This run uses the ASAP7 PDK with modified .lib files. The gates' delay, capacitance and power values were changed, so the results differ from those of the original ASAP7. The other PDK files (.lef, .gds, wire RC) are unchanged.

--- src/rtl/noc_injection_arbiter.sv ---
// -----------------------------------------------------------------------------
// noc_injection_arbiter
//
// Shares a single NoC injection port between NumInputs flit sources. A source
// wins arbitration with a round-robin search starting at rr_ptr. Once a header
// flit is taken, the arbiter locks onto that source until its tail flit has
// been transferred, so a packet is never interleaved with another source.
// The output flit is held in a register (one cycle of latency) and stays stable
// while the NoC back-pressures.
//
// Ports
//   clk_noc              : sole clock
//   rst_noc              : synchronous active-high reset
//   s_flit_i             : packed source flits, source i at [i*NocDataWidth +: NocDataWidth]
//   s_flit_type_i        : packed source flit types (00 hdr, 01 body, 10 tail, 11 hdr+tail)
//   s_vc_i               : packed source VC ids
//   s_broadcast_i        : packed source broadcast fields
//   s_valid_i            : per-source valid
//   s_ready_o            : per-source ready (only the granted source may be high)
//   network_flit_o       : registered output flit
//   network_flit_type_o  : registered output flit type
//   network_vc_o         : registered output VC id
//   network_broadcast_o  : registered output broadcast field
//   network_valid_o      : output flit valid
//   network_ready_i      : NoC accepts the output flit
//   grant_o              : one-hot grant, zero when nobody is granted
//   locked_o             : high while in the middle of a packet
//   protocol_error_o     : sticky flag for malformed packet type sequences
//   packets_sent_o       : count of completed packets (wraps)
// -----------------------------------------------------------------------------
module noc_injection_arbiter #(
    parameter int NumInputs                = 3,
    parameter int NocDataWidth             = 64,
    parameter int flitTypeSize             = 2,
    parameter int NocVirtualChannelIdWidth = 3,
    parameter int NocBroadcastWidth        = 1
) (
    input  logic                                            clk_noc,
    input  logic                                            rst_noc,
    input  logic [NumInputs*NocDataWidth-1:0]               s_flit_i,
    input  logic [NumInputs*flitTypeSize-1:0]               s_flit_type_i,
    input  logic [NumInputs*NocVirtualChannelIdWidth-1:0]   s_vc_i,
    input  logic [NumInputs*NocBroadcastWidth-1:0]          s_broadcast_i,
    input  logic [NumInputs-1:0]                            s_valid_i,
    output logic [NumInputs-1:0]                            s_ready_o,
    output logic [NocDataWidth-1:0]                         network_flit_o,
    output logic [flitTypeSize-1:0]                         network_flit_type_o,
    output logic [NocVirtualChannelIdWidth-1:0]             network_vc_o,
    output logic [NocBroadcastWidth-1:0]                    network_broadcast_o,
    output logic                                            network_valid_o,
    input  logic                                            network_ready_i,
    output logic [NumInputs-1:0]                            grant_o,
    output logic                                            locked_o,
    output logic                                            protocol_error_o,
    output logic [15:0]                                     packets_sent_o
);

    localparam int IdxW = (NumInputs > 1) ? $clog2(NumInputs) : 1;

    localparam logic [flitTypeSize-1:0] TypeHeader   = flitTypeSize'(0);
    localparam logic [flitTypeSize-1:0] TypeBody     = flitTypeSize'(1);
    localparam logic [flitTypeSize-1:0] TypeTail     = flitTypeSize'(2);
    localparam logic [flitTypeSize-1:0] TypeHeadTail = flitTypeSize'(3);

    typedef enum logic {
        IDLE   = 1'b0,
        LOCKED = 1'b1
    } state_t;

    // ---------------------------------------------------------------------
    // State
    // ---------------------------------------------------------------------
    state_t                                 state_reg, state_next;
    logic [IdxW-1:0]                        lock_idx_reg, lock_idx_next;
    logic [IdxW-1:0]                        rr_ptr_reg, rr_ptr_next;
    logic                                   out_valid_reg, out_valid_next;
    logic [NocDataWidth-1:0]                out_flit_reg, out_flit_next;
    logic [flitTypeSize-1:0]                out_type_reg, out_type_next;
    logic [NocVirtualChannelIdWidth-1:0]    out_vc_reg, out_vc_next;
    logic [NocBroadcastWidth-1:0]           out_bc_reg, out_bc_next;
    logic                                   error_reg, error_next;
    logic [15:0]                            pkt_cnt_reg, pkt_cnt_next;

    // ---------------------------------------------------------------------
    // Unpack the per-source buses into arrays so the data mux is a plain index
    // ---------------------------------------------------------------------
    logic [NocDataWidth-1:0]                flit_arr [NumInputs];
    logic [flitTypeSize-1:0]                type_arr [NumInputs];
    logic [NocVirtualChannelIdWidth-1:0]    vc_arr   [NumInputs];
    logic [NocBroadcastWidth-1:0]           bc_arr   [NumInputs];

    generate
        for (genvar gi = 0; gi < NumInputs; gi++) begin : g_unpack
            assign flit_arr[gi] = s_flit_i[gi*NocDataWidth +: NocDataWidth];
            assign type_arr[gi] = s_flit_type_i[gi*flitTypeSize +: flitTypeSize];
            assign vc_arr[gi]   = s_vc_i[gi*NocVirtualChannelIdWidth +: NocVirtualChannelIdWidth];
            assign bc_arr[gi]   = s_broadcast_i[gi*NocBroadcastWidth +: NocBroadcastWidth];
        end
    endgenerate

    // ---------------------------------------------------------------------
    // Grant selection
    // ---------------------------------------------------------------------
    logic            grant_found_c;
    logic [IdxW-1:0] grant_idx_c;
    logic [IdxW-1:0] cand_idx_c;
    int              cand_c;

    always_comb begin
        grant_found_c = 1'b0;
        grant_idx_c   = '0;
        cand_idx_c    = '0;
        cand_c        = 0;
        if (state_reg == LOCKED) begin
            // Mid-packet: stay on the owner even if it momentarily drops valid.
            grant_found_c = 1'b1;
            grant_idx_c   = lock_idx_reg;
        end else begin
            for (int k = 0; k < NumInputs; k++) begin
                cand_c = int'(rr_ptr_reg) + k;
                if (cand_c >= NumInputs) begin
                    cand_c = cand_c - NumInputs;
                end
                cand_idx_c = IdxW'(cand_c);
                if (!grant_found_c && s_valid_i[cand_idx_c]) begin
                    grant_found_c = 1'b1;
                    grant_idx_c   = cand_idx_c;
                end
            end
        end
    end

    logic can_accept;
    assign can_accept = !out_valid_reg || network_ready_i;

    generate
        for (genvar gi = 0; gi < NumInputs; gi++) begin : g_grant
            // Grant is suppressed while reset is asserted so no source sees ready.
            assign grant_o[gi]   = !rst_noc && grant_found_c && (grant_idx_c == IdxW'(gi));
            assign s_ready_o[gi] = grant_o[gi] && can_accept;
        end
    endgenerate

    logic transfer_c;
    assign transfer_c = |(s_valid_i & s_ready_o);

    logic [flitTypeSize-1:0] sel_type_c;
    logic                    sel_eop_c;
    assign sel_type_c = type_arr[grant_idx_c];
    assign sel_eop_c  = (sel_type_c == TypeTail) || (sel_type_c == TypeHeadTail);

    // ---------------------------------------------------------------------
    // Next-state logic
    // ---------------------------------------------------------------------
    always_comb begin
        state_next     = state_reg;
        lock_idx_next  = lock_idx_reg;
        rr_ptr_next    = rr_ptr_reg;
        out_valid_next = out_valid_reg;
        out_flit_next  = out_flit_reg;
        out_type_next  = out_type_reg;
        out_vc_next    = out_vc_reg;
        out_bc_next    = out_bc_reg;
        error_next     = error_reg;
        pkt_cnt_next   = pkt_cnt_reg;

        if (transfer_c) begin
            out_valid_next = 1'b1;
            out_flit_next  = flit_arr[grant_idx_c];
            out_type_next  = sel_type_c;
            out_vc_next    = vc_arr[grant_idx_c];
            out_bc_next    = bc_arr[grant_idx_c];

            // First flit must be a header; continuation flits must not be.
            // Bad flits are still forwarded and still obey end-of-packet rules.
            if (state_reg == IDLE) begin
                if ((sel_type_c == TypeBody) || (sel_type_c == TypeTail)) begin
                    error_next = 1'b1;
                end
            end else begin
                if ((sel_type_c == TypeHeader) || (sel_type_c == TypeHeadTail)) begin
                    error_next = 1'b1;
                end
            end

            if (sel_eop_c) begin
                state_next   = IDLE;
                rr_ptr_next  = (grant_idx_c == IdxW'(NumInputs - 1)) ? '0 : grant_idx_c + 1'b1;
                pkt_cnt_next = pkt_cnt_reg + 16'd1;
            end else if (state_reg == IDLE) begin
                state_next    = LOCKED;
                lock_idx_next = grant_idx_c;
            end
        end else if (network_ready_i) begin
            out_valid_next = 1'b0;
        end
    end

    // ---------------------------------------------------------------------
    // Registers
    // ---------------------------------------------------------------------
    always_ff @(posedge clk_noc) begin
        if (rst_noc) begin
            state_reg     <= IDLE;
            lock_idx_reg  <= '0;
            rr_ptr_reg    <= '0;
            out_valid_reg <= 1'b0;
            out_flit_reg  <= '0;
            out_type_reg  <= '0;
            out_vc_reg    <= '0;
            out_bc_reg    <= '0;
            error_reg     <= 1'b0;
            pkt_cnt_reg   <= '0;
        end else begin
            state_reg     <= state_next;
            lock_idx_reg  <= lock_idx_next;
            rr_ptr_reg    <= rr_ptr_next;
            out_valid_reg <= out_valid_next;
            out_flit_reg  <= out_flit_next;
            out_type_reg  <= out_type_next;
            out_vc_reg    <= out_vc_next;
            out_bc_reg    <= out_bc_next;
            error_reg     <= error_next;
            pkt_cnt_reg   <= pkt_cnt_next;
        end
    end

    assign network_flit_o      = out_flit_reg;
    assign network_flit_type_o = out_type_reg;
    assign network_vc_o        = out_vc_reg;
    assign network_broadcast_o = out_bc_reg;
    assign network_valid_o     = out_valid_reg;
    assign locked_o            = (state_reg == LOCKED);
    assign protocol_error_o    = error_reg;
    assign packets_sent_o      = pkt_cnt_reg;

endmodule

--- config.mk ---
export PLATFORM = asap7
export DESIGN_NAME = noc_injection_arbiter
export DESIGN_NICKNAME = d
export VERILOG_FILES = /design/src/rtl/noc_injection_arbiter.sv
export SDC_FILE = /design/constraint.sdc
export NUM_CORES = 1
export LEC_CHECK = 0
export ABC_CLOCK_PERIOD_IN_PS = 670
export BUFFER_PORTS_ARGS = -buffer_cell BUFx2_ASAP7_75t_R
export CORE_MARGIN = 2
export CORE_UTILIZATION = 49
export CORNER = WC
export CTS_CLUSTER_DIAMETER = 8
export CTS_CLUSTER_SIZE = 12
export DETAILED_ROUTE_END_ITERATION = 12
export GPL_ROUTABILITY_DRIVEN = 0
export PLACE_DENSITY = 0.83
export SLEW_MARGIN = 0
export SYNTH_ARGS = -nofsm -noshare
export SYNTH_HDL_FRONTEND = slang
export SYNTH_SLANG_ARGS = --single-unit
export WC_NLDM_LIB_FILES = /design/modified/asap7sc7p5t_AO_RVT_SS_nldm_211120.lib /design/modified/asap7sc7p5t_INVBUF_RVT_SS_nldm_220122.lib /design/modified/asap7sc7p5t_OA_RVT_SS_nldm_211120.lib /design/modified/asap7sc7p5t_SIMPLE_RVT_SS_nldm_211120.lib /design/modified/asap7sc7p5t_SEQ_RVT_SS_nldm_220123.lib
--- constraint.sdc ---
# times in ps, capacitances in fF
create_clock -name clk_noc -period 670 [get_ports clk_noc]
set_input_delay 67 -clock clk_noc [delete_from_list [all_inputs] [get_ports clk_noc]]
set_output_delay 67 -clock clk_noc [all_outputs]
set_load 10 [all_outputs]
--- asap7_excerpts/config.mk ---
# Some lines of asap7/config.mk
# The design's config.mk overrides what is set with ?=.
export DONT_USE_CELLS          = *x1p*_ASAP7* *xp*_ASAP7*
export DONT_USE_CELLS          += SDF* ICG*
export PLACE_DENSITY ?= 0.60
export MIN_ROUTING_LAYER       ?= M2
export MIN_CLK_ROUTING_LAYER   ?= M4
export MAX_ROUTING_LAYER       ?= M7
--- asap7_excerpts/tech.lef ---
# Some lines of asap7/lef/asap7_tech_1x_201209.lef
LAYER M1
  TYPE ROUTING ;
  DIRECTION VERTICAL ;
  PITCH 0.036 ;
  WIDTH 0.018 ;
END M1
LAYER M2
  TYPE ROUTING ;
  DIRECTION HORIZONTAL ;
  WIDTH 0.018 ;
  PITCH 0.045 0.036 ;
END M2
LAYER M3
  TYPE ROUTING ;
  DIRECTION VERTICAL ;
  PITCH 0.036 ;
  WIDTH 0.018 ;
END M3
LAYER M4
  TYPE ROUTING ;
  DIRECTION HORIZONTAL ;
  PITCH 0.048 ;
  WIDTH 0.024 ;
END M4
LAYER M5
  TYPE ROUTING ;
  DIRECTION VERTICAL ;
  PITCH 0.048 ;
  WIDTH 0.024 ;
END M5
LAYER M6
  TYPE ROUTING ;
  DIRECTION HORIZONTAL ;
  PITCH 0.064 ;
  WIDTH 0.032 ;
END M6
LAYER M7
  TYPE ROUTING ;
  DIRECTION VERTICAL ;
  PITCH 0.064 ;
  WIDTH 0.032 ;
  TYPE ROUTING ;
  DIRECTION VERTICAL ;
END M7
# Some lines of asap7/lef/asap7sc7p5t_28_R_1x_220121a.lef
SITE asap7sc7p5t
  CLASS CORE ;
  SIZE 0.054 BY 0.270 ;
END asap7sc7p5t
--- asap7_excerpts/setRC.tcl ---
# Some lines of asap7/setRC.tcl
# kohm/um and fF/um, for estimates until the routed wires are extracted.
set_layer_rc -layer M2 -resistance 4.62311E-02 -capacitance 1.84542E-01
set_layer_rc -layer M3 -resistance 3.63251E-02 -capacitance 1.53955E-01
set_layer_rc -layer M4 -resistance 2.03083E-02 -capacitance 1.89434E-01
set_layer_rc -layer M5 -resistance 1.93005E-02 -capacitance 1.71593E-01
set_layer_rc -layer M6 -resistance 1.18619E-02 -capacitance 1.76146E-01
set_layer_rc -layer M7 -resistance 1.25311E-02 -capacitance 1.47030E-01
set_wire_rc -signal -resistance 3.23151E-02 -capacitance 1.73323E-01
set_wire_rc -clock -resistance 5.13971E-02 -capacitance 1.44549E-01
--- asap7_excerpts/modified/cells.lib ---
/* Modified .lib (not the original ASAP7 values) */
/* Excerpt of the modified library that the flow read. Cells: for some kinds of gate, the type with
   the most total area after synthesis of run 1. Some cells of the worst setup path after synthesis
   of run 1 are included. Some of that path's arcs have their delay table, with only the index
   points near the path's slews and loads. Further tables are examples, with their first few index
   points only. Units and nominal conditions, the same in each file, are given once. Everything else
   is left out. */
/* /design/modified/asap7sc7p5t_AO_RVT_SS_nldm_211120.lib (modified) */
library (asap7sc7p5t_AO_RVT_SS_nldm_211120) {
  delay_model : table_lookup;
  capacitive_load_unit (1,ff);
  leakage_power_unit : "1pW";
  time_unit : "1ps";
  voltage_unit : "1V";
  nom_voltage : 0.63;
  lu_table_template (delay_template_7x7_x1) {
    variable_1 : input_net_transition;
    variable_2 : total_output_net_capacitance;
  }
  power_lut_template (power_template_7x7_x1) {
    variable_1 : input_transition_time;
    variable_2 : total_output_net_capacitance;
  }
  cell (AO222x2_ASAP7_75t_R) {
    area : 0.17496;
    leakage_power () {
      value : 5880.52;
    }
    pin (Y) {
      direction : output;
      function : "(A1 * A2) + (B1 * B2) + (C1 * C2)";
      timing () {
        related_pin : "A1";
        timing_sense : positive_unate;
        timing_type : combinational;
        cell_rise (delay_template_7x7_x1) {
          index_1 ("5, 10");
          index_2 ("1.44, 2.88, 5.76");
          values ( \
            "39.6628, 46.4918, 57.9287", \
            "41.2749, 48.1007, 59.5288" \
          );
        }
      }
      internal_power () {
        related_pin : "C2";
        when : "(!A1 * !A2 * !B1 * !B2 * C1)";
        rise_power (power_template_7x7_x1) {
          index_1 ("5, 10, 20");
          index_2 ("1.44, 2.88, 5.76");
          values ( \
            "0.144751, 0.149793, 0.15556", \
            "0.143625, 0.148757, 0.154514", \
            "0.141009, 0.145964, 0.151899" \
          );
        }
      }
    }
    pin (A1) {
      direction : input;
      capacitance : 0.490697;
      rise_capacitance : 0.48689;
      fall_capacitance : 0.490697;
    }
    pin (A2) {
      direction : input;
      capacitance : 0.461761;
      rise_capacitance : 0.461761;
      fall_capacitance : 0.46075;
    }
    pin (B1) {
      direction : input;
      capacitance : 0.487717;
      rise_capacitance : 0.483419;
      fall_capacitance : 0.487717;
    }
    pin (B2) {
      direction : input;
      capacitance : 0.446435;
      rise_capacitance : 0.446435;
      fall_capacitance : 0.444711;
    }
    pin (C1) {
      direction : input;
      capacitance : 0.531024;
      rise_capacitance : 0.531024;
      fall_capacitance : 0.530063;
    }
    pin (C2) {
      direction : input;
      capacitance : 0.488956;
      rise_capacitance : 0.488956;
      fall_capacitance : 0.483655;
    }
  }
}
/* /design/modified/asap7sc7p5t_INVBUF_RVT_SS_nldm_220122.lib (modified) */
library (asap7sc7p5t_INVBUF_RVT_SS_nldm_211120) {
  lu_table_template (delay_template_7x7_x1) {
    variable_1 : input_net_transition;
    variable_2 : total_output_net_capacitance;
  }
  power_lut_template (power_template_7x7_x1) {
    variable_1 : input_transition_time;
    variable_2 : total_output_net_capacitance;
  }
  cell (BUFx2_ASAP7_75t_R) {
    area : 0.0729;
    leakage_power () {
      value : 2677.98;
    }
    pin (Y) {
      direction : output;
      function : "A";
      internal_power () {
        related_pin : "A";
        rise_power (power_template_7x7_x1) {
          index_1 ("5, 10, 20");
          index_2 ("1.44, 2.88, 5.76");
          values ( \
            "0.193077, 0.201871, 0.208753", \
            "0.190408, 0.198907, 0.205863", \
            "0.184535, 0.191737, 0.199081" \
          );
        }
      }
    }
    pin (A) {
      direction : input;
      capacitance : 0.501435;
      rise_capacitance : 0.501435;
      fall_capacitance : 0.501311;
    }
  }
  cell (BUFx3_ASAP7_75t_R) {
    area : 0.08748;
    pin (Y) {
      direction : output;
      function : "A";
      timing () {
        related_pin : "A";
        timing_sense : positive_unate;
        timing_type : combinational;
        cell_rise (delay_template_7x7_x1) {
          index_1 ("40, 80, 160");
          index_2 ("2.88, 5.76, 11.52");
          values ( \
            "44.3982, 52.2626, 67.1773", \
            "56.0302, 64.1023, 79.131", \
            "72.4008, 80.7352, 95.6995" \
          );
        }
      }
    }
    pin (A) {
      direction : input;
      capacitance : 0.58183;
      rise_capacitance : 0.581779;
      fall_capacitance : 0.58183;
    }
  }
  cell (INVx1_ASAP7_75t_R) {
    area : 0.04374;
    leakage_power () {
      value : 1364.81;
    }
    pin (Y) {
      direction : output;
      function : "!A";
    }
    pin (A) {
      direction : input;
      capacitance : 0.399349;
      rise_capacitance : 0.399349;
      fall_capacitance : 0.398897;
    }
  }
  cell (INVx2_ASAP7_75t_R) {
    area : 0.05832;
    pin (Y) {
      direction : output;
      function : "!A";
      timing () {
        related_pin : "A";
        timing_sense : negative_unate;
        timing_type : combinational;
        cell_fall (delay_template_7x7_x1) {
          index_1 ("20, 40, 80");
          index_2 ("5.76, 11.52, 23.04");
          values ( \
            "28.8116, 45.6563, 79.3848", \
            "38.1272, 55.0902, 88.8802", \
            "52.4009, 73.6188, 107.586" \
          );
        }
      }
    }
    pin (A) {
      direction : input;
      capacitance : 0.765458;
      rise_capacitance : 0.765458;
      fall_capacitance : 0.764278;
    }
  }
}
/* /design/modified/asap7sc7p5t_OA_RVT_SS_nldm_211120.lib (modified) */
library (asap7sc7p5t_OA_RVT_SS_nldm_211120) {
  lu_table_template (delay_template_7x7_x1) {
    variable_1 : input_net_transition;
    variable_2 : total_output_net_capacitance;
  }
  cell (OA211x2_ASAP7_75t_R) {
    area : 0.11664;
    leakage_power () {
      value : 2446.74;
    }
    pin (Y) {
      direction : output;
      function : "(A1 * B * C) + (A2 * B * C)";
      timing () {
        related_pin : "A2";
        timing_sense : positive_unate;
        timing_type : combinational;
        cell_rise (delay_template_7x7_x1) {
          index_1 ("20, 40");
          index_2 ("1.44, 2.88, 5.76");
          values ( \
            "35.3098, 40.8133, 50.0696", \
            "40.6496, 46.1384, 55.3882" \
          );
        }
      }
    }
    pin (A1) {
      direction : input;
      capacitance : 0.398216;
      rise_capacitance : 0.396048;
      fall_capacitance : 0.398216;
    }
    pin (A2) {
      direction : input;
      capacitance : 0.423635;
      rise_capacitance : 0.423635;
      fall_capacitance : 0.423239;
    }
    pin (B) {
      direction : input;
      capacitance : 0.321149;
      rise_capacitance : 0.321149;
      fall_capacitance : 0.316743;
    }
    pin (C) {
      direction : input;
      capacitance : 0.330137;
      rise_capacitance : 0.330137;
      fall_capacitance : 0.324077;
    }
  }
  cell (OA21x2_ASAP7_75t_R) {
    area : 0.10206;
    pin (Y) {
      direction : output;
      function : "(A1 * B) + (A2 * B)";
      timing () {
        related_pin : "A2";
        timing_sense : positive_unate;
        timing_type : combinational;
        cell_fall (delay_template_7x7_x1) {
          index_1 ("20, 40");
          index_2 ("1.44, 2.88, 5.76");
          values ( \
            "34.2101, 38.7144, 46.0948", \
            "39.4818, 43.9635, 51.1401" \
          );
        }
      }
    }
    pin (A1) {
      direction : input;
      capacitance : 0.451444;
      rise_capacitance : 0.447331;
      fall_capacitance : 0.451444;
    }
    pin (A2) {
      direction : input;
      capacitance : 0.477773;
      rise_capacitance : 0.477773;
      fall_capacitance : 0.477088;
    }
    pin (B) {
      direction : input;
      capacitance : 0.467815;
      rise_capacitance : 0.467815;
      fall_capacitance : 0.462481;
    }
  }
}
/* /design/modified/asap7sc7p5t_SIMPLE_RVT_SS_nldm_211120.lib (modified) */
library (asap7sc7p5t_SIMPLE_RVT_SS_nldm_211120) {
  lu_table_template (delay_template_7x7_x1) {
    variable_1 : input_net_transition;
    variable_2 : total_output_net_capacitance;
  }
  cell (AND3x1_ASAP7_75t_R) {
    area : 0.08748;
    leakage_power () {
      value : 1975.22;
    }
    pin (Y) {
      direction : output;
      function : "(A * B * C)";
      timing () {
        related_pin : "A";
        timing_sense : positive_unate;
        timing_type : combinational;
        cell_rise (delay_template_7x7_x1) {
          index_1 ("5, 10");
          index_2 ("0.72, 1.44");
          values ( \
            "29.1267, 34.4253", \
            "30.2261, 35.4935" \
          );
        }
      }
    }
    pin (A) {
      direction : input;
      capacitance : 0.433448;
      rise_capacitance : 0.432166;
      fall_capacitance : 0.433448;
    }
    pin (B) {
      direction : input;
      capacitance : 0.403795;
      rise_capacitance : 0.403795;
      fall_capacitance : 0.396567;
    }
    pin (C) {
      direction : input;
      capacitance : 0.403171;
      rise_capacitance : 0.403171;
      fall_capacitance : 0.394547;
    }
  }
  cell (NAND2x1_ASAP7_75t_R) {
    area : 0.08748;
    leakage_power () {
      value : 1193.28;
    }
    pin (Y) {
      direction : output;
      function : "(!A) + (!B)";
    }
    pin (A) {
      direction : input;
      capacitance : 0.758417;
      rise_capacitance : 0.758417;
      fall_capacitance : 0.731784;
    }
    pin (B) {
      direction : input;
      capacitance : 0.758044;
      rise_capacitance : 0.757969;
      fall_capacitance : 0.758044;
    }
  }
  cell (NAND3x1_ASAP7_75t_R) {
    area : 0.16038;
    pin (Y) {
      direction : output;
      function : "(!A) + (!B) + (!C)";
      timing () {
        related_pin : "C";
        timing_sense : negative_unate;
        timing_type : combinational;
        cell_rise (delay_template_7x7_x1) {
          index_1 ("10, 20, 40");
          index_2 ("1.44, 2.88");
          values ( \
            "43.5331, 58.8195", \
            "49.1229, 64.248", \
            "60.951, 76.2382" \
          );
        }
      }
    }
    pin (A) {
      direction : input;
      capacitance : 0.988346;
      rise_capacitance : 0.987444;
      fall_capacitance : 0.988346;
    }
    pin (B) {
      direction : input;
      capacitance : 0.96031;
      rise_capacitance : 0.96031;
      fall_capacitance : 0.924353;
    }
    pin (C) {
      direction : input;
      capacitance : 0.91781;
      rise_capacitance : 0.91781;
      fall_capacitance : 0.874809;
    }
  }
  cell (NOR2x1_ASAP7_75t_R) {
    area : 0.08748;
    leakage_power () {
      value : 2137;
    }
    pin (Y) {
      direction : output;
      function : "(!A * !B)";
      timing () {
        related_pin : "A";
        timing_sense : negative_unate;
        timing_type : combinational;
        cell_rise (delay_template_7x7_x1) {
          index_1 ("5, 10, 20");
          index_2 ("0.72, 1.44, 2.88");
          values ( \
            "18.1281, 24.1732, 36.1316", \
            "20.2498, 26.3398, 38.3473", \
            "23.9229, 30.0583, 42.1388" \
          );
        }
      }
    }
    pin (A) {
      direction : input;
      capacitance : 0.959009;
      rise_capacitance : 0.931354;
      fall_capacitance : 0.959009;
    }
    pin (B) {
      direction : input;
      capacitance : 0.974767;
      rise_capacitance : 0.974767;
      fall_capacitance : 0.97301;
    }
  }
  cell (OR2x2_ASAP7_75t_R) {
    area : 0.08748;
    leakage_power () {
      value : 3749.72;
    }
    pin (Y) {
      direction : output;
      function : "(A) + (B)";
    }
    pin (A) {
      direction : input;
      capacitance : 0.421;
      rise_capacitance : 0.413532;
      fall_capacitance : 0.421;
    }
    pin (B) {
      direction : input;
      capacitance : 0.433271;
      rise_capacitance : 0.433271;
      fall_capacitance : 0.432375;
    }
  }
  cell (OR3x1_ASAP7_75t_R) {
    area : 0.08748;
    pin (Y) {
      direction : output;
      function : "(A) + (B) + (C)";
      timing () {
        related_pin : "A";
        timing_sense : positive_unate;
        timing_type : combinational;
        cell_fall (delay_template_7x7_x1) {
          index_1 ("80, 160");
          index_2 ("1.44, 2.88");
          values ( \
            "81.4589, 93.1809", \
            "98.0481, 110.101" \
          );
        }
      }
    }
    pin (A) {
      direction : input;
      capacitance : 0.488769;
      rise_capacitance : 0.488769;
      fall_capacitance : 0.488111;
    }
    pin (B) {
      direction : input;
      capacitance : 0.454704;
      rise_capacitance : 0.448835;
      fall_capacitance : 0.454704;
    }
    pin (C) {
      direction : input;
      capacitance : 0.455167;
      rise_capacitance : 0.447216;
      fall_capacitance : 0.455167;
    }
  }
}
/* /design/modified/asap7sc7p5t_SEQ_RVT_SS_nldm_220123.lib (modified) */
library (asap7sc7p5t_SEQ_RVT_SS_nldm_220123) {
  lu_table_template (delay_template_7x7) {
    variable_1 : input_net_transition;
    variable_2 : total_output_net_capacitance;
  }
  power_lut_template (passive_power_template_7x1) {
    variable_1 : input_transition_time;
  }
  cell (DFFHQNx1_ASAP7_75t_R) {
    area : 0.2916;
    leakage_power () {
      value : 3746.41;
    }
    pin (QN) {
      direction : output;
      function : "IQN";
      timing () {
        related_pin : "CLK";
        timing_sense : non_unate;
        timing_type : rising_edge;
        cell_rise (delay_template_7x7) {
          index_1 ("5, 10");
          index_2 ("1.44, 2.88, 5.76, 11.52");
          values ( \
            "83.4228, 97.061, 120.072, 161.491", \
            "85.3868, 99.0314, 122.039, 163.461" \
          );
        }
      }
    }
    pin (CLK) {
      direction : input;
      capacitance : 0.384109;
      rise_capacitance : 0.384048;
      fall_capacitance : 0.384109;
      internal_power () {
        when : "(!D * !QN)";
        fall_power (passive_power_template_7x1) {
          index_1 ("5, 10, 20");
          values ( \
            "0.564128, 0.561499, 0.556377" \
          );
        }
      }
    }
    pin (D) {
      direction : input;
      capacitance : 0.451264;
      rise_capacitance : 0.451264;
      fall_capacitance : 0.446045;
    }
    ff (IQN,IQNN) {
      clocked_on : "CLK";
      next_state : "!D";
    }
  }
}
(results with the modified .lib)
=== Word level (Yosys, flattened, before mapping) ===
Index checks and enable logic that the tools add are counted.
Widths: inputs -> output; s select.

* Input port bits: 216
* Output and inout port bits: 95
* Logic and storage cells: 100
* Flip-flop bits (word level): 93

* Magnitude comparators: 7
* Multiplexer cells: 41
* Bitwise gates (word level): 4
* $add $sub $neg: 7
* Reductions and logical operators: 25
* Equality and inequality tests: 6

{| class="wikitable"
|+ Operators by type and width
! cell !! number
|-
| $bmux 64 s2 || 1
|-
| $mux 64 || 2
|-
| $mux 2 || 13
|-
| $mux 1 || 17
|-
| $add 16x1->16 const B || 1
|-
| $logic_and 1x1->1 || 9
|-
| $lt 2x3->1 const B || 3
|-
| $bmux 1 s2 || 4
|-
| $bmux 3 s2 || 1
|-
| $eq 2x2->1 const B || 3
|-
| $ge 3x2->1 const B || 2
|-
| $mux 3 || 2
|-
| $reduce_and 3->1 || 2
|-
| $sub 2x2->2 const B || 3
|-
| $bmux 2 s2 || 1
|-
| $eq 2x1->1 const B || 2
|-
| $logic_not 1->1 || 4
|-
| $logic_not 2->1 || 2
|-
| $logic_or 1x1->1 || 4
|-
| $reduce_bool 2->1 || 2
|-
| $add 2x1->3 const B || 1
|-
| $add 2x2->3 const B || 1
|-
| $and 3x3->3 || 1
|-
| $ge 3x3->1 const B || 1
|-
| 7 further kinds || 8
|}

=== Longest topological paths before layout ===
Gate-level depths: netlist of run 1.

* Depth after elaboration: 23
* Gate-level depth with buffers: 11

=== Worst setup path before layout of run 1 ===
OpenSTA, ideal clock, no wires.

* Path type: register -> register
* Start point: register state_reg (netlist: locked_o)
* End point: register out_flit_reg[10] (netlist: network_flit_o[10])
* Buffers on the path: 3
* Arrival time: 633.4 ps
* Clock period less this slack: 663.8 ps
* Stages on the path, launching flop included: 10
* Library setup time: 30.4 ps
* Data required time: 639.6 ps
* Path slack: 6.2 ps
* Cell sequence: DFFHQNx1 > INVx2 > OR3x1 > OA21x2 > OR4x1 > NAND3x1 > BUFx3 > BUFx3 > OA211x2 > BUFx2

* Word-level cells in the longest chain between the ends: 6
* Elaborated cells between the ends (all ways): 18
* Those cells by class: 2 x eq/ne; 5 x mux; 2 x bitwise; 9 x reduce/logical

{| class="wikitable"
|+ RTL lines
! item !! line !! text
|-
| start, declared || 73 || <nowiki>state_t state_reg, state_next;</nowiki>
|-
| start signal, assigned || 215 || <nowiki>state_reg <= state_next;</nowiki>
|-
| $mux 2 / $mux 1 (equally long branches) || 114 || <nowiki>if (state_reg == LOCKED) begin</nowiki>
|-
| $eq 2x1->1 (tied with other cells) || 139 || <nowiki>assign grant_o[gi] = !rst_noc && grant_found_c && (grant_idx_c == IdxW'(gi));</nowiki>
|-
| $logic_and 1x1->1 || 139 ||
|-
| $logic_and 1x1->1 || 140 || <nowiki>assign s_ready_o[gi] = grant_o[gi] && can_accept;</nowiki>
|-
| $and 3x3->3 || 145 || <nowiki>assign transfer_c = |(s_valid_i & s_ready_o);</nowiki>
|-
| $reduce_or 3->1 || 145 ||
|-
| end signal, assigned || 219 || <nowiki>out_flit_reg <= out_flit_next;</nowiki>
|-
| end, declared || 77 || <nowiki>logic [NocDataWidth-1:0] out_flit_reg, out_flit_next;</nowiki>
|}

Several ways; a longest one is shown, not always the timed one. The select of a mux whose other input is x is not followed.
A chain may end at the register's enable or synchronous reset.

=== Final worst setup path of run 1 ===
* Start point: register rr_ptr_reg[0]
* End point: register out_flit_reg[34] (netlist: network_flit_o[34])

* Word-level cells in the longest chain between the ends: 20
* Elaborated cells between the ends (all ways): 50
* Those cells by class: 5 x add/sub; 3 x order compare; 2 x eq/ne; 25 x mux; 2 x bitwise; 13 x reduce/logical

{| class="wikitable"
|+ RTL lines
! item !! line !! text
|-
| start, declared || 75 || <nowiki>logic [IdxW-1:0] rr_ptr_reg, rr_ptr_next;</nowiki>
|-
| start signal, assigned || 217 || <nowiki>rr_ptr_reg <= rr_ptr_next;</nowiki>
|-
| branches (longest 20 deep; another with $add 2x1->3) || -- ||
|}

Several ways; the timed one is not identified. The select of a mux whose other input is x is not followed.

=== The excerpt's cells in the synthesized netlist of run 1 ===
{| class="wikitable"
|+ Cells by type
! library cell !! number !! area of all instances (sq um)
|-
| DFFHQNx1 || 93 || 27.119
|-
| AO222x2 || 68 || 11.897
|-
| BUFx2 || 127 || 9.258
|-
| OA211x2 || 71 || 8.281
|-
| OR2x2 || 75 || 6.561
|-
| INVx1 || 101 || 4.418
|-
| OR3x1 || 18 || 1.575
|-
| AND3x1 || 14 || 1.225
|-
| NOR2x1 || 13 || 1.137
|-
| BUFx3 || 7 || 0.612
|-
| OA21x2 || 6 || 0.612
|-
| NAND2x1 || 4 || 0.350
|-
| NAND3x1 || 1 || 0.160
|-
| INVx2 || 1 || 0.058
|-
| other types (16) || 76 || 9.739
|-
| total || 675 || 83.004
|}

=== Cell delays on the worst setup path before layout of run 1 ===
OpenSTA, ideal clock, no wires.

* Path type: register -> register
* Launch clock arrival: 0.0 ps

{| class="wikitable"
|+ Arcs
! library cell !! timing arc !! transitions !! slew at the input (ps) !! output load (fF) !! cell delay (ps) !! arrival at the output (ps)
|-
| DFFHQNx1 || CLK->QN || rise->rise || 0.0 || 3.44 || 99.6 || 99.6
|-
| INVx2 || A->Y || rise->fall || 72.3 || 13.07 || 74.6 || 174.2
|-
| OR3x1 || A->Y || fall->fall || 91.6 || 1.67 || 85.7 || 260.0
|-
| OA21x2 || A2->Y || fall->fall || 38.4 || 1.69 || 39.8 || 299.8
|-
| OR4x1 || B->Y || fall->fall || 16.4 || 1.27 || 76.7 || 376.5
|-
| NAND3x1 || C->Y || fall->rise || 36.0 || 2.59 || 70.8 || 447.3
|-
| BUFx3 || A->Y || rise->rise || 93.2 || 5.93 || 67.3 || 514.6
|-
| BUFx3 || A->Y || rise->rise || 42.7 || 5.35 || 52.0 || 566.5
|-
| OA211x2 || A2->Y || rise->rise || 37.8 || 0.50 || 36.5 || 603.0
|-
| BUFx2 || A->Y || rise->rise || 18.6 || 0.45 || 30.4 || 633.4
|}

* Arrival time: 633.4 ps
* Data required time: 639.6 ps
* Path slack: 6.2 ps

(results with the modified .lib)
==> results.sh, run 1 <==
export IMPL_outcome="completed"
export IMPL_wl_per_cell_um=2.54
export IMPL_combPwrFrac_pct=51.9
export IMPL_route_detailed_drc=0
export IMPL_vdd_ir_drop_max_uv=1580
export IMPL_hold_violations=0
export IMPL_ys_dominant_reg_cell="DFFHQNx1"
export IMPL_dr_pass1_iters=4
export IMPL_drv_cap=0
export IMPL_synth_avg_cell_area_sq_um=0.123
export IMPL_yosysTopAreaCell="DFFHQNx1"
export IMPL_cts_tree="done"
export IMPL_num_antenna_cells=0
export IMPL_required_ps=759
export IMPL_dpl_instance_area_sq_um=101
export IMPL_worst_pin_slew_ps=189
export IMPL_finalWirelength_um=2500
export IMPL_crit_path_max_incr_delay_ps=115
export IMPL_portBuffers=310
export IMPL_dp_cells=966
export IMPL_ys_warn_count=1
export IMPL_htree_levels=3
export IMPL_die_h_um=17.0
export IMPL_fin_crit_sh_pct=96.2
export IMPL_synth_seq_cells=93
export IMPL_start_util_pct=50.5
export IMPL_cts_root_buffer="BUFx4"
export IMPL_io_pins=311
export IMPL_path_clk_slew_ps=47
export IMPL_synth_commonest_cells="BUFx2 (127), INVx1 (101), DFFHQNx1 (93)"
export IMPL_final_layout_size_suffix_gt1_share_pct=66.4
export IMPL_post_dp_hpwl_um=2010
export IMPL_synthToLayoutAreaGrowth_pct=24.0
export IMPL_netSwitchingFraction_pct=33.5
export IMPL_yosys_top_cells_area="DFFHQNx1 (33%), AO222x2 (14%), BUFx2 (11%)"
export IMPL_power_density_mw_per_mm2=5620
export IMPL_hold_buffers=0
export IMPL_hold_class="primary input to flop"
export IMPL_clock_sinks=93
export IMPL_grt_pass1_wl_um=3670
export IMPL_power_switching_uw=194
export IMPL_viasPerCell=7.54
export IMPL_fmax_mhz=1550
export IMPL_crit_slowest_cell="DFFHQNx1"
export IMPL_yosysTopAreaCellShare_pct=32.7
export IMPL_core_sq_um=164
export IMPL_path_cells="AO21x1, AO221x1, AO21x1, OR4x1, NAND3x1, BUFx3, OA211x2"
export IMPL_num_nets_final=1101
export IMPL_overflow=0
export IMPL_seqPwrFrac_pct=35.5
export IMPL_rsz0062_at_grt="false"
export IMPL_wl_m2_um=768
export IMPL_ys_seq_area_share_pct=32.7
export IMPL_synth_cell_types=30
export IMPL_intPower_uw=383
export IMPL_min_period_ps=644
export IMPL_dr_total_vias=7419
export IMPL_wl_m4_um=365
export IMPL_clk_path_buf_depth=2
export IMPL_grt_pass1_vias=6796
export IMPL_syn_area_sq_um=83.0
export IMPL_crit_fanout=50
export IMPL_cp_start_kind="flop"
export IMPL_arrival_ps=734
export IMPL_tns_ps=0
export IMPL_route_m3_wl_um=1050
export IMPL_rows=47
export IMPL_final_cell_area_sq_um=103
export IMPL_fillCellCount=907
export IMPL_setup_violations=0
export IMPL_ant_nets=0
export IMPL_async_flop_share_pct=0
export IMPL_synth_nets=891
export IMPL_worstSetupEndpointType="flop"
export IMPL_path_class="flop to flop"
export IMPL_cellLeakagePower_nw=1950
export IMPL_track_usage_pct=9.97
export IMPL_clkPwrFrac_pct=12.5
export IMPL_clock_latency_ps=114
export IMPL_cpMostUsedCell="AO21x1"
export IMPL_slew_violations=0
export IMPL_fp_dieW_um=17.0
export IMPL_largest_reg_flops=64
export IMPL_max_slew_margin_pct=41.0
export IMPL_syn_inst=675
export IMPL_drt_iter0_markers=241
export IMPL_synth_most_common_cell="BUFx2"
export IMPL_cts_buffers=9
export IMPL_grt_max_degree=51
export IMPL_final_cells=984
export IMPL_clock_skew_ps=8.26
export IMPL_dieArea_sq_um=290
==> timing repair <==
item	4_1_cts	5_1_grt
setup endpoints to repair	2	3
setup buffers	1	1
pin swaps	0	3
resized for setup	5	7
==> cell usage in the layout (no fill, tap or decap), types with 5 or more instances in the layout <==
cell and count:
AND2x2 5, AND3x1 13, AND4x1 8, AO21x1 11
AO222x2 68, AO31x2 6, AOI211x1 6, AOI21x1 5
BUFx2 318, BUFx4 9, BUFx6f 9, DFFHQNx1 93
INVx1 101, NOR2x1 13, OA211x2 71, OA21x2 6
OR2x2 75, OR3x1 18, OR4x1 11
==> final cells by class <==
class                   count  area (sq um)  area share, %
repair buffers            334          25.3           24.6
multi-input cells         345          41.7           40.5
clock inverters             7         0.598          0.581
clock buffers               9         0.919          0.893
flip-flops and latches     93          27.1           26.4
inverters                 102          4.51           4.38
well taps                  94          2.74           2.66
==> power groups by stage <==
stage | registers [mW] | logic [mW] | clock network [mW]
4_1_cts | 0.206 | 0.298 | 0.0735
3_5_place_dp | 0.213 | 0.296 | 0
5_1_grt | 0.207 | 0.310 | 0.0782
2_1_floorplan | 0.213 | 0.256 | 0
6_report | 0.206 | 0.300 | 0.0726
3_3_place_gp | 0.213 | 0.295 | 0
==> kinds of logic after synthesis <==
family | synth area share (%)
compound gates | 32.4
simple gates | 17.5
buf+inv | 17.4
flops | 32.7
==> worst paths after layout <==
kind / startpoint / end / slack [ps] / depth (start not counted)
setup / recovery: rr_ptr_reg[0]$_SDFFE_PP0P_ / network_flit_o[34]$_SDFFE_PP0P_ / 26 / 7
setup reg to reg: rr_ptr_reg[0]$_SDFFE_PP0P_ / network_flit_o[34]$_SDFFE_PP0P_ / 26 / 7
hold reg to reg: network_flit_type_o[0]$_SDFFE_PP0P_ / network_flit_type_o[0]$_SDFFE_PP0P_ / 92 / 1
hold / removal: network_ready_i / network_valid_o$_SDFFE_PP0P_ / 8 / 3
==> worst max-delay path: cells and delay by family, from the launching register on <==
kind	cells	cell delay, ps
AO/OA/AOI/OAI	4	229
buffers and inverters	1	114
flip-flops	1	115
AND/OR/NAND/NOR	2	146
==> stage by stage <==
stage	setup slack [ps]	total power [mW]	hold WS [ps]	utilization, %
floorplan	6.19	0.469	87.4	-
global placement	45.0	0.508	90.9	61.3
detailed placement	40.1	0.509	91.4	61.3
CTS	1.11	0.577	2.18	62.3
global route	3.41	0.594	1.06	62.6
finish	25.5	0.579	8.16	62.6
==> routing by layer <==
| metal | vias up | global-route usage (%) | part of all wire [%] |
|---|---|---|---|
| M7 | - | 0 | 0 |
| M6 | 0 | 0 | 0 |
| M5 | 0 | 6.84 | 13 |
| M4 | 239 | 5.34 | 15 |
| M3 | 635 | 17.9 | 42 |
| M2 | 3755 | 19.3 | 31 |
| M1 | 2790 | - | - |
Power figures use the tool's default switching activity.
==> run 2, diff against run 1 <==
--- a/config.mk
+++ b/config.mk
@@ -7,7 +7,7 @@
 export LEC_CHECK = 0
 export ABC_CLOCK_PERIOD_IN_PS = 670
 export BUFFER_PORTS_ARGS = -buffer_cell BUFx2_ASAP7_75t_R
-export CORE_MARGIN = 2
+export CORE_MARGIN = 1.2
 export CORE_UTILIZATION = 49
 export CORNER = WC
 export CTS_CLUSTER_DIAMETER = 8
(results with the modified .lib)
==> results.sh, run 2 (synthesis results as in run 1) <==
export IMPL_outcome="completed"
export IMPL_critPathCapture="grant_o[0]"
export IMPL_wl_m2_um=740
export IMPL_largest_reg_flops=64
export IMPL_layout_commonest_cell="BUFx2"
export IMPL_r2r_cells=8
export IMPL_rows=47
export IMPL_tns_ps=0
export IMPL_setup_violations=0
export IMPL_wl_per_cell_um=2.29
export IMPL_worstReg2RegStart="locked_o$_SDFFE_PP0P_"
export IMPL_worst_pin_slew_ps=182
export IMPL_portBuffers=310
export IMPL_dr_total_vias=7358
export IMPL_dp_worst_setup_slack_ps=37.5
export IMPL_setup_ws_ps=23.2
export IMPL_grt_pass1_vias=6943
export IMPL_power_switching_uw=188
export IMPL_num_nets_final=1100
export IMPL_hold_class="primary input to flop"
export IMPL_vdd_ir_drop_max_uv=1780
export IMPL_start_util_pct=50.5
export IMPL_finalWirelength_um=2250
export IMPL_num_antenna_cells=0
export IMPL_fin_crit_sh_pct=96.5
export IMPL_min_period_ps=647
export IMPL_route_detailed_drc=0
export IMPL_overflow=0
export IMPL_clkPwrFrac_pct=11.5
export IMPL_cellLeakagePower_nw=1910
export IMPL_rsz0062_at_grt="false"
export IMPL_post_dp_hpwl_um=1750
export IMPL_grt_pass1_wl_um=3440
export IMPL_power_density_mw_per_mm2=5540
export IMPL_synthToLayoutAreaGrowth_pct=22.8
export IMPL_cts_buffers=9
export IMPL_drt_iter0_markers=208
export IMPL_path_class="flop to primary output"
export IMPL_mostFrequentLayoutCells="BUFx2 (319), INVx1 (103), DFFHQNx1 (93)"
export IMPL_clock_latency_ps=112
export IMPL_ant_nets=0
export IMPL_core_sq_um=164
export IMPL_track_usage_pct=11.0
export IMPL_cts_root_buffer="BUFx4"
export IMPL_htree_levels=3
export IMPL_die_h_um=15.4
export IMPL_timing_rr_end="packets_sent_o[4]$_SDFFE_PP0P_"
export IMPL_clock_skew_ps=7.03
export IMPL_io_pins=311
export IMPL_path_clk_slew_ps=42
export IMPL_max_slew_margin_pct=43.3
export IMPL_fillCellCount=892
export IMPL_dp_cells=963
export IMPL_combPwrFrac_pct=52.1
export IMPL_dieArea_sq_um=238
export IMPL_worstSetupEndpointType="primary output"
export IMPL_fmax_mhz=1550
export IMPL_dr_pass1_iters=4
export IMPL_arrival_ps=580
export IMPL_startpoint="rr_ptr_reg[0]$_SDFFE_PP0P_"
export IMPL_cp_start_kind="flop"
export IMPL_crit_fanout=35
export IMPL_required_ps=603
export IMPL_drv_cap=0
export IMPL_slew_violations=0
export IMPL_netSwitchingFraction_pct=33.3
export IMPL_fp_dieW_um=15.4
export IMPL_wl_m4_um=281
export IMPL_route_m3_wl_um=1010
export IMPL_final_layout_size_suffix_gt1_share_pct=66.0
export IMPL_hold_violations=0
export IMPL_grt_max_degree=52
export IMPL_viasPerCell=7.49
export IMPL_clk_path_buf_depth=2
export IMPL_intPower_uw=375
export IMPL_final_cells=982
export IMPL_clock_sinks=93
export IMPL_cts_tree="done"
export IMPL_seqPwrFrac_pct=36.5
export IMPL_r2r_slack_ps=40
-- run 2: cell count changes in the layout (fill, tap and decap cells not counted), sizes merged --
cell / previous run / this run
BUF: 343 / 342
INV: 109 / 108
-- run 2: per-stage QoR --
stage,area [sq um],util [%],power (mW),hold WS [ps]
after floorplan,83.0,-,0.469,87.4
after global placement,100,60.9,0.504,91.0
after detailed placement,100,60.9,0.505,90.9
after CTS,102,61.8,0.566,2.43
after global routing,102,62.0,0.580,27.3
final,102,62.0,0.565,34.8
-- run 2: cell type report --
cell class / count / area [sq um] / share of cell area [%]
well taps: 94 / 2.74 / 2.69
inverters: 102 / 4.51 / 4.42
repair buffers: 333 / 24.8 / 24.3
flip-flops and latches: 93 / 27.1 / 26.6
multi-input cells: 345 / 41.5 / 40.7
clock inverters: 6 / 0.335 / 0.329
clock buffers: 9 / 0.919 / 0.901
-- run 2: routing by layer --
layer,share of wire [%],vias to the layer above,global-route usage [%]
M1,-,2787,-
M2,33,3714,22.5
M3,45,633,20.7
M4,12,224,4.89
M5,9.9,0,6.24
M6,0,0,0
M7,0,-,0
-- run 2: repair_timing --
item,CTS,global route
endpoints found under the setup margin,2,3
resized for setup,5,2
endpoints found under the hold margin,0,1
pin swaps,0,1
hold buffers,0,1
setup buffers,2,1
gates cloned,0,0
-- run 2: worst min-delay path by stage --
stage,startpoint,end,slack (ps),cells past startpoint
after global routing,network_ready_i,network_valid_o$_SDFFE_PP0P_,27,4
after global placement,network_flit_type_o[0]$_SDFFE_PP0P_,network_flit_type_o[0]$_SDFFE_PP0P_,91,1
after detailed placement,network_flit_type_o[0]$_SDFFE_PP0P_,network_flit_type_o[0]$_SDFFE_PP0P_,91,1
after CTS,network_ready_i,network_valid_o$_SDFFE_PP0P_,2,3
final,network_ready_i,network_valid_o$_SDFFE_PP0P_,35,4
after floorplan,network_flit_type_o[0]$_SDFFE_PP0P_,network_flit_type_o[0]$_SDFFE_PP0P_,87,1
-- run 2: critical path, stage by stage, from the launching register on --
cell and delay (ps):
DFFHQNx1 113, AO21x1 38, AO221x1 61, AO21x1 45, AND3x1 42, BUFx6f 58
AND3x1 43, BUFx3 56
-- run 2: power by group through the flow --
stage	Clock [mW]	Sequential (mW)	Combinational, mW
4_1_cts	0.0664	0.206	0.294
3_3_place_gp	0	0.213	0.291
3_5_place_dp	0	0.214	0.292
5_1_grt	0.0703	0.207	0.303
6_report	0.0647	0.206	0.294
2_1_floorplan	0	0.213	0.256
==> run 3, diff against run 2 <==
--- a/config.mk
+++ b/config.mk
@@ -5,16 +5,16 @@
 export SDC_FILE = /design/constraint.sdc
 export NUM_CORES = 1
 export LEC_CHECK = 0
-export ABC_CLOCK_PERIOD_IN_PS = 670
+export ABC_CLOCK_PERIOD_IN_PS = 540
 export BUFFER_PORTS_ARGS = -buffer_cell BUFx2_ASAP7_75t_R
 export CORE_MARGIN = 1.2
-export CORE_UTILIZATION = 49
+export CORE_UTILIZATION = 44
 export CORNER = WC
 export CTS_CLUSTER_DIAMETER = 8
 export CTS_CLUSTER_SIZE = 12
 export DETAILED_ROUTE_END_ITERATION = 12
 export GPL_ROUTABILITY_DRIVEN = 0
-export PLACE_DENSITY = 0.83
+export PLACE_DENSITY = 0.79
 export SLEW_MARGIN = 0
 export SYNTH_ARGS = -nofsm -noshare
 export SYNTH_HDL_FRONTEND = slang
==> constraint.sdc (replaced) <==
# times in ps, capacitances in fF
create_clock -name clk_noc -period 540 [get_ports clk_noc]
set_input_delay 54 -clock clk_noc [delete_from_list [all_inputs] [get_ports clk_noc]]
set_output_delay 54 -clock clk_noc [all_outputs]
set_load 10 [all_outputs]
(results with the modified .lib)
==> results.sh, run 3 (synthesis results as in run 1) <==
export IMPL_setup_violations=96
export IMPL_drv_cap=0
export IMPL_arrival_ps=690
export IMPL_clk_path_buf_depth=2
export IMPL_power_density_mw_per_mm2=6900
export IMPL_hold_violations=0
export IMPL_setup_ws_ps=-61.7
export IMPL_cts_buffers=9
export IMPL_dr_total_vias=7602
export IMPL_fin_crit_sh_pct=111
export IMPL_fmax_mhz=1660
export IMPL_dp_worst_setup_slack_ps=-56.6
export IMPL_mostFrequentLayoutCells="BUFx2 (340), INVx1 (102), DFFHQNx1 (93)"
export IMPL_crit_path_max_incr_delay_ps=106
export IMPL_r2r_slack_ps=-62
export IMPL_cp_buffers_inverters=3
export IMPL_max_slew_margin_pct=40.9
export IMPL_clock_sinks=93
export IMPL_route_m3_wl_um=1080
export IMPL_crit_fanout=16
export IMPL_drt_iter0_markers=223
export IMPL_hold_class="primary input to flop"
export IMPL_path_class="flop to flop"
export IMPL_vdd_ir_drop_max_uv=2030
export IMPL_crit_family="simple AND/OR/NAND/NOR gates"
export IMPL_core_sq_um=184
export IMPL_required_ps=629
export IMPL_hold_buffers=0
export IMPL_cts_tree="done"
export IMPL_route_detailed_drc=0
export IMPL_overflow=0
export IMPL_min_period_ps=602
export IMPL_path_cells="BUFx3, NAND2x2, OR2x2, AOI21x1, OR5x1, NAND3x1, BUFx3, BUFx12f, OA211x2"
export IMPL_wl_m4_um=280
export IMPL_portBuffers=310
export IMPL_ant_nets=0
export IMPL_dpl_instance_area_sq_um=105
export IMPL_post_dp_hpwl_um=1830
export IMPL_num_nets_final=1160
export IMPL_dieArea_sq_um=260
export IMPL_final_layout_size_suffix_gt1_share_pct=68.9
export IMPL_grt_max_degree=43
export IMPL_worstSetupEndpointType="flop"
export IMPL_clock_skew_ps=8.07
export IMPL_rsz0062_at_grt="true"
export IMPL_worst_pin_slew_ps=189
export IMPL_fp_dieW_um=16.1
export IMPL_clock_latency_ps=113
export IMPL_finalWirelength_um=2410
export IMPL_layout_commonest_cell="BUFx2"
export IMPL_violations="negative setup slack"
export IMPL_cp_start_kind="flop"
export IMPL_cellLeakagePower_nw=2240
export IMPL_grt_pass1_vias=7222
export IMPL_path_clk_slew_ps=41
export IMPL_cpMostUsedCell="BUFx3"
export IMPL_io_pins=311
export IMPL_rows=50
export IMPL_track_usage_pct=10.7
export IMPL_cts_root_buffer="BUFx4"
export IMPL_synthToLayoutAreaGrowth_pct=33.4
export IMPL_outcome="finished, violations left"
export IMPL_wl_per_cell_um=2.29
export IMPL_utilization_pct=60.0
export IMPL_start_util_pct=45.0
export IMPL_finalPower_uw=764
export IMPL_wl_m2_um=848
export IMPL_slew_violations=0
export IMPL_viasPerCell=7.25
export IMPL_dr_pass1_iters=4
export IMPL_die_h_um=16.1
export IMPL_crit_slowest_cell="DFFHQNx1"
export IMPL_htree_levels=3
export IMPL_final_cell_area_sq_um=111
export IMPL_fillCellCount=1004
export IMPL_largest_reg_flops=64
export IMPL_grt_pass1_wl_um=3620
export IMPL_num_antenna_cells=0
run 3: cell types whose count changed in the layout (fill, tap and decap cells not counted), moves of 2 or more:
cell,delta
BUFx2,+21
BUFx6f,+20
BUFx12f,+10
BUFx3,+7
AND2x2,-3
AND2x4,+3
AND3x1,-3
AND3x2,+2
BUFx4f,+2
INVx5,+2
run 3: cell type report:
class / instances / area (sq um) / share of cell area (%)
tap: 100 / 2.92 / 2.63
inverter: 102 / 4.55 / 4.11
sequential: 93 / 27.1 / 24.5
timing repair buffer: 393 / 32.8 / 29.6
clock inverter: 7 / 0.481 / 0.435
clock buffer: 9 / 0.919 / 0.830
multi-input combinational: 345 / 41.9 / 37.9
run 3: layer usage:
layer	track usage, %	share of wire, %
M2	23.3	35
M6	0	0
M4	3.71	12
M3	20.3	45
M7	0	0
M5	5.43	8.2
run 3: path summary, 6_finish.rpt:
kind | from | end | cells past startpoint
worst max-delay path | rr_ptr_reg[0]$_SDFFE_PP0P_ | network_flit_o[42]$_SDFFE_PP0P_ | 9
worst min-delay path | network_ready_i | network_valid_o$_SDFFE_PP0P_ | 4
worst max register to register | rr_ptr_reg[0]$_SDFFE_PP0P_ | network_flit_o[42]$_SDFFE_PP0P_ | 9
worst min register to register | network_flit_type_o[0]$_SDFFE_PP0P_ | network_flit_type_o[0]$_SDFFE_PP0P_ | 1
run 3: stage by stage:
step / TNS, ps / hold WS, ps / std cells
after floorplan: -6426 / 82.7 / 675
after global placement: -3319 / 91.5 / 1013
after detailed placement: -3822 / 92.4 / 1013
after CTS: -4571 / 23.5 / 1042
after global routing: -6772 / 23.6 / 1049
final: -4708 / 31.8 / 1049
run 3: repair_timing:
action                     CTS  global route
gates cloned                 5             1
hold endpoints to repair     0             0
setup endpoints to repair   99            99
resized for setup           43            33
setup buffers                8             6
pin swaps                    6            11
run 3: tightest hold or removal path, cell delays in order:
cell    delay [ps]
BUFx2           24
NOR2x1          20
BUFx2           41
OA21x2          31
run 3: report_power, final:
part / total, mW / internal, mW / switching, mW
combinational: 0.424 / 0.228 / 0.194
clock: 0.0851 / 0.0381 / 0.0469
sequential: 0.255 / 0.249 / 0.00566
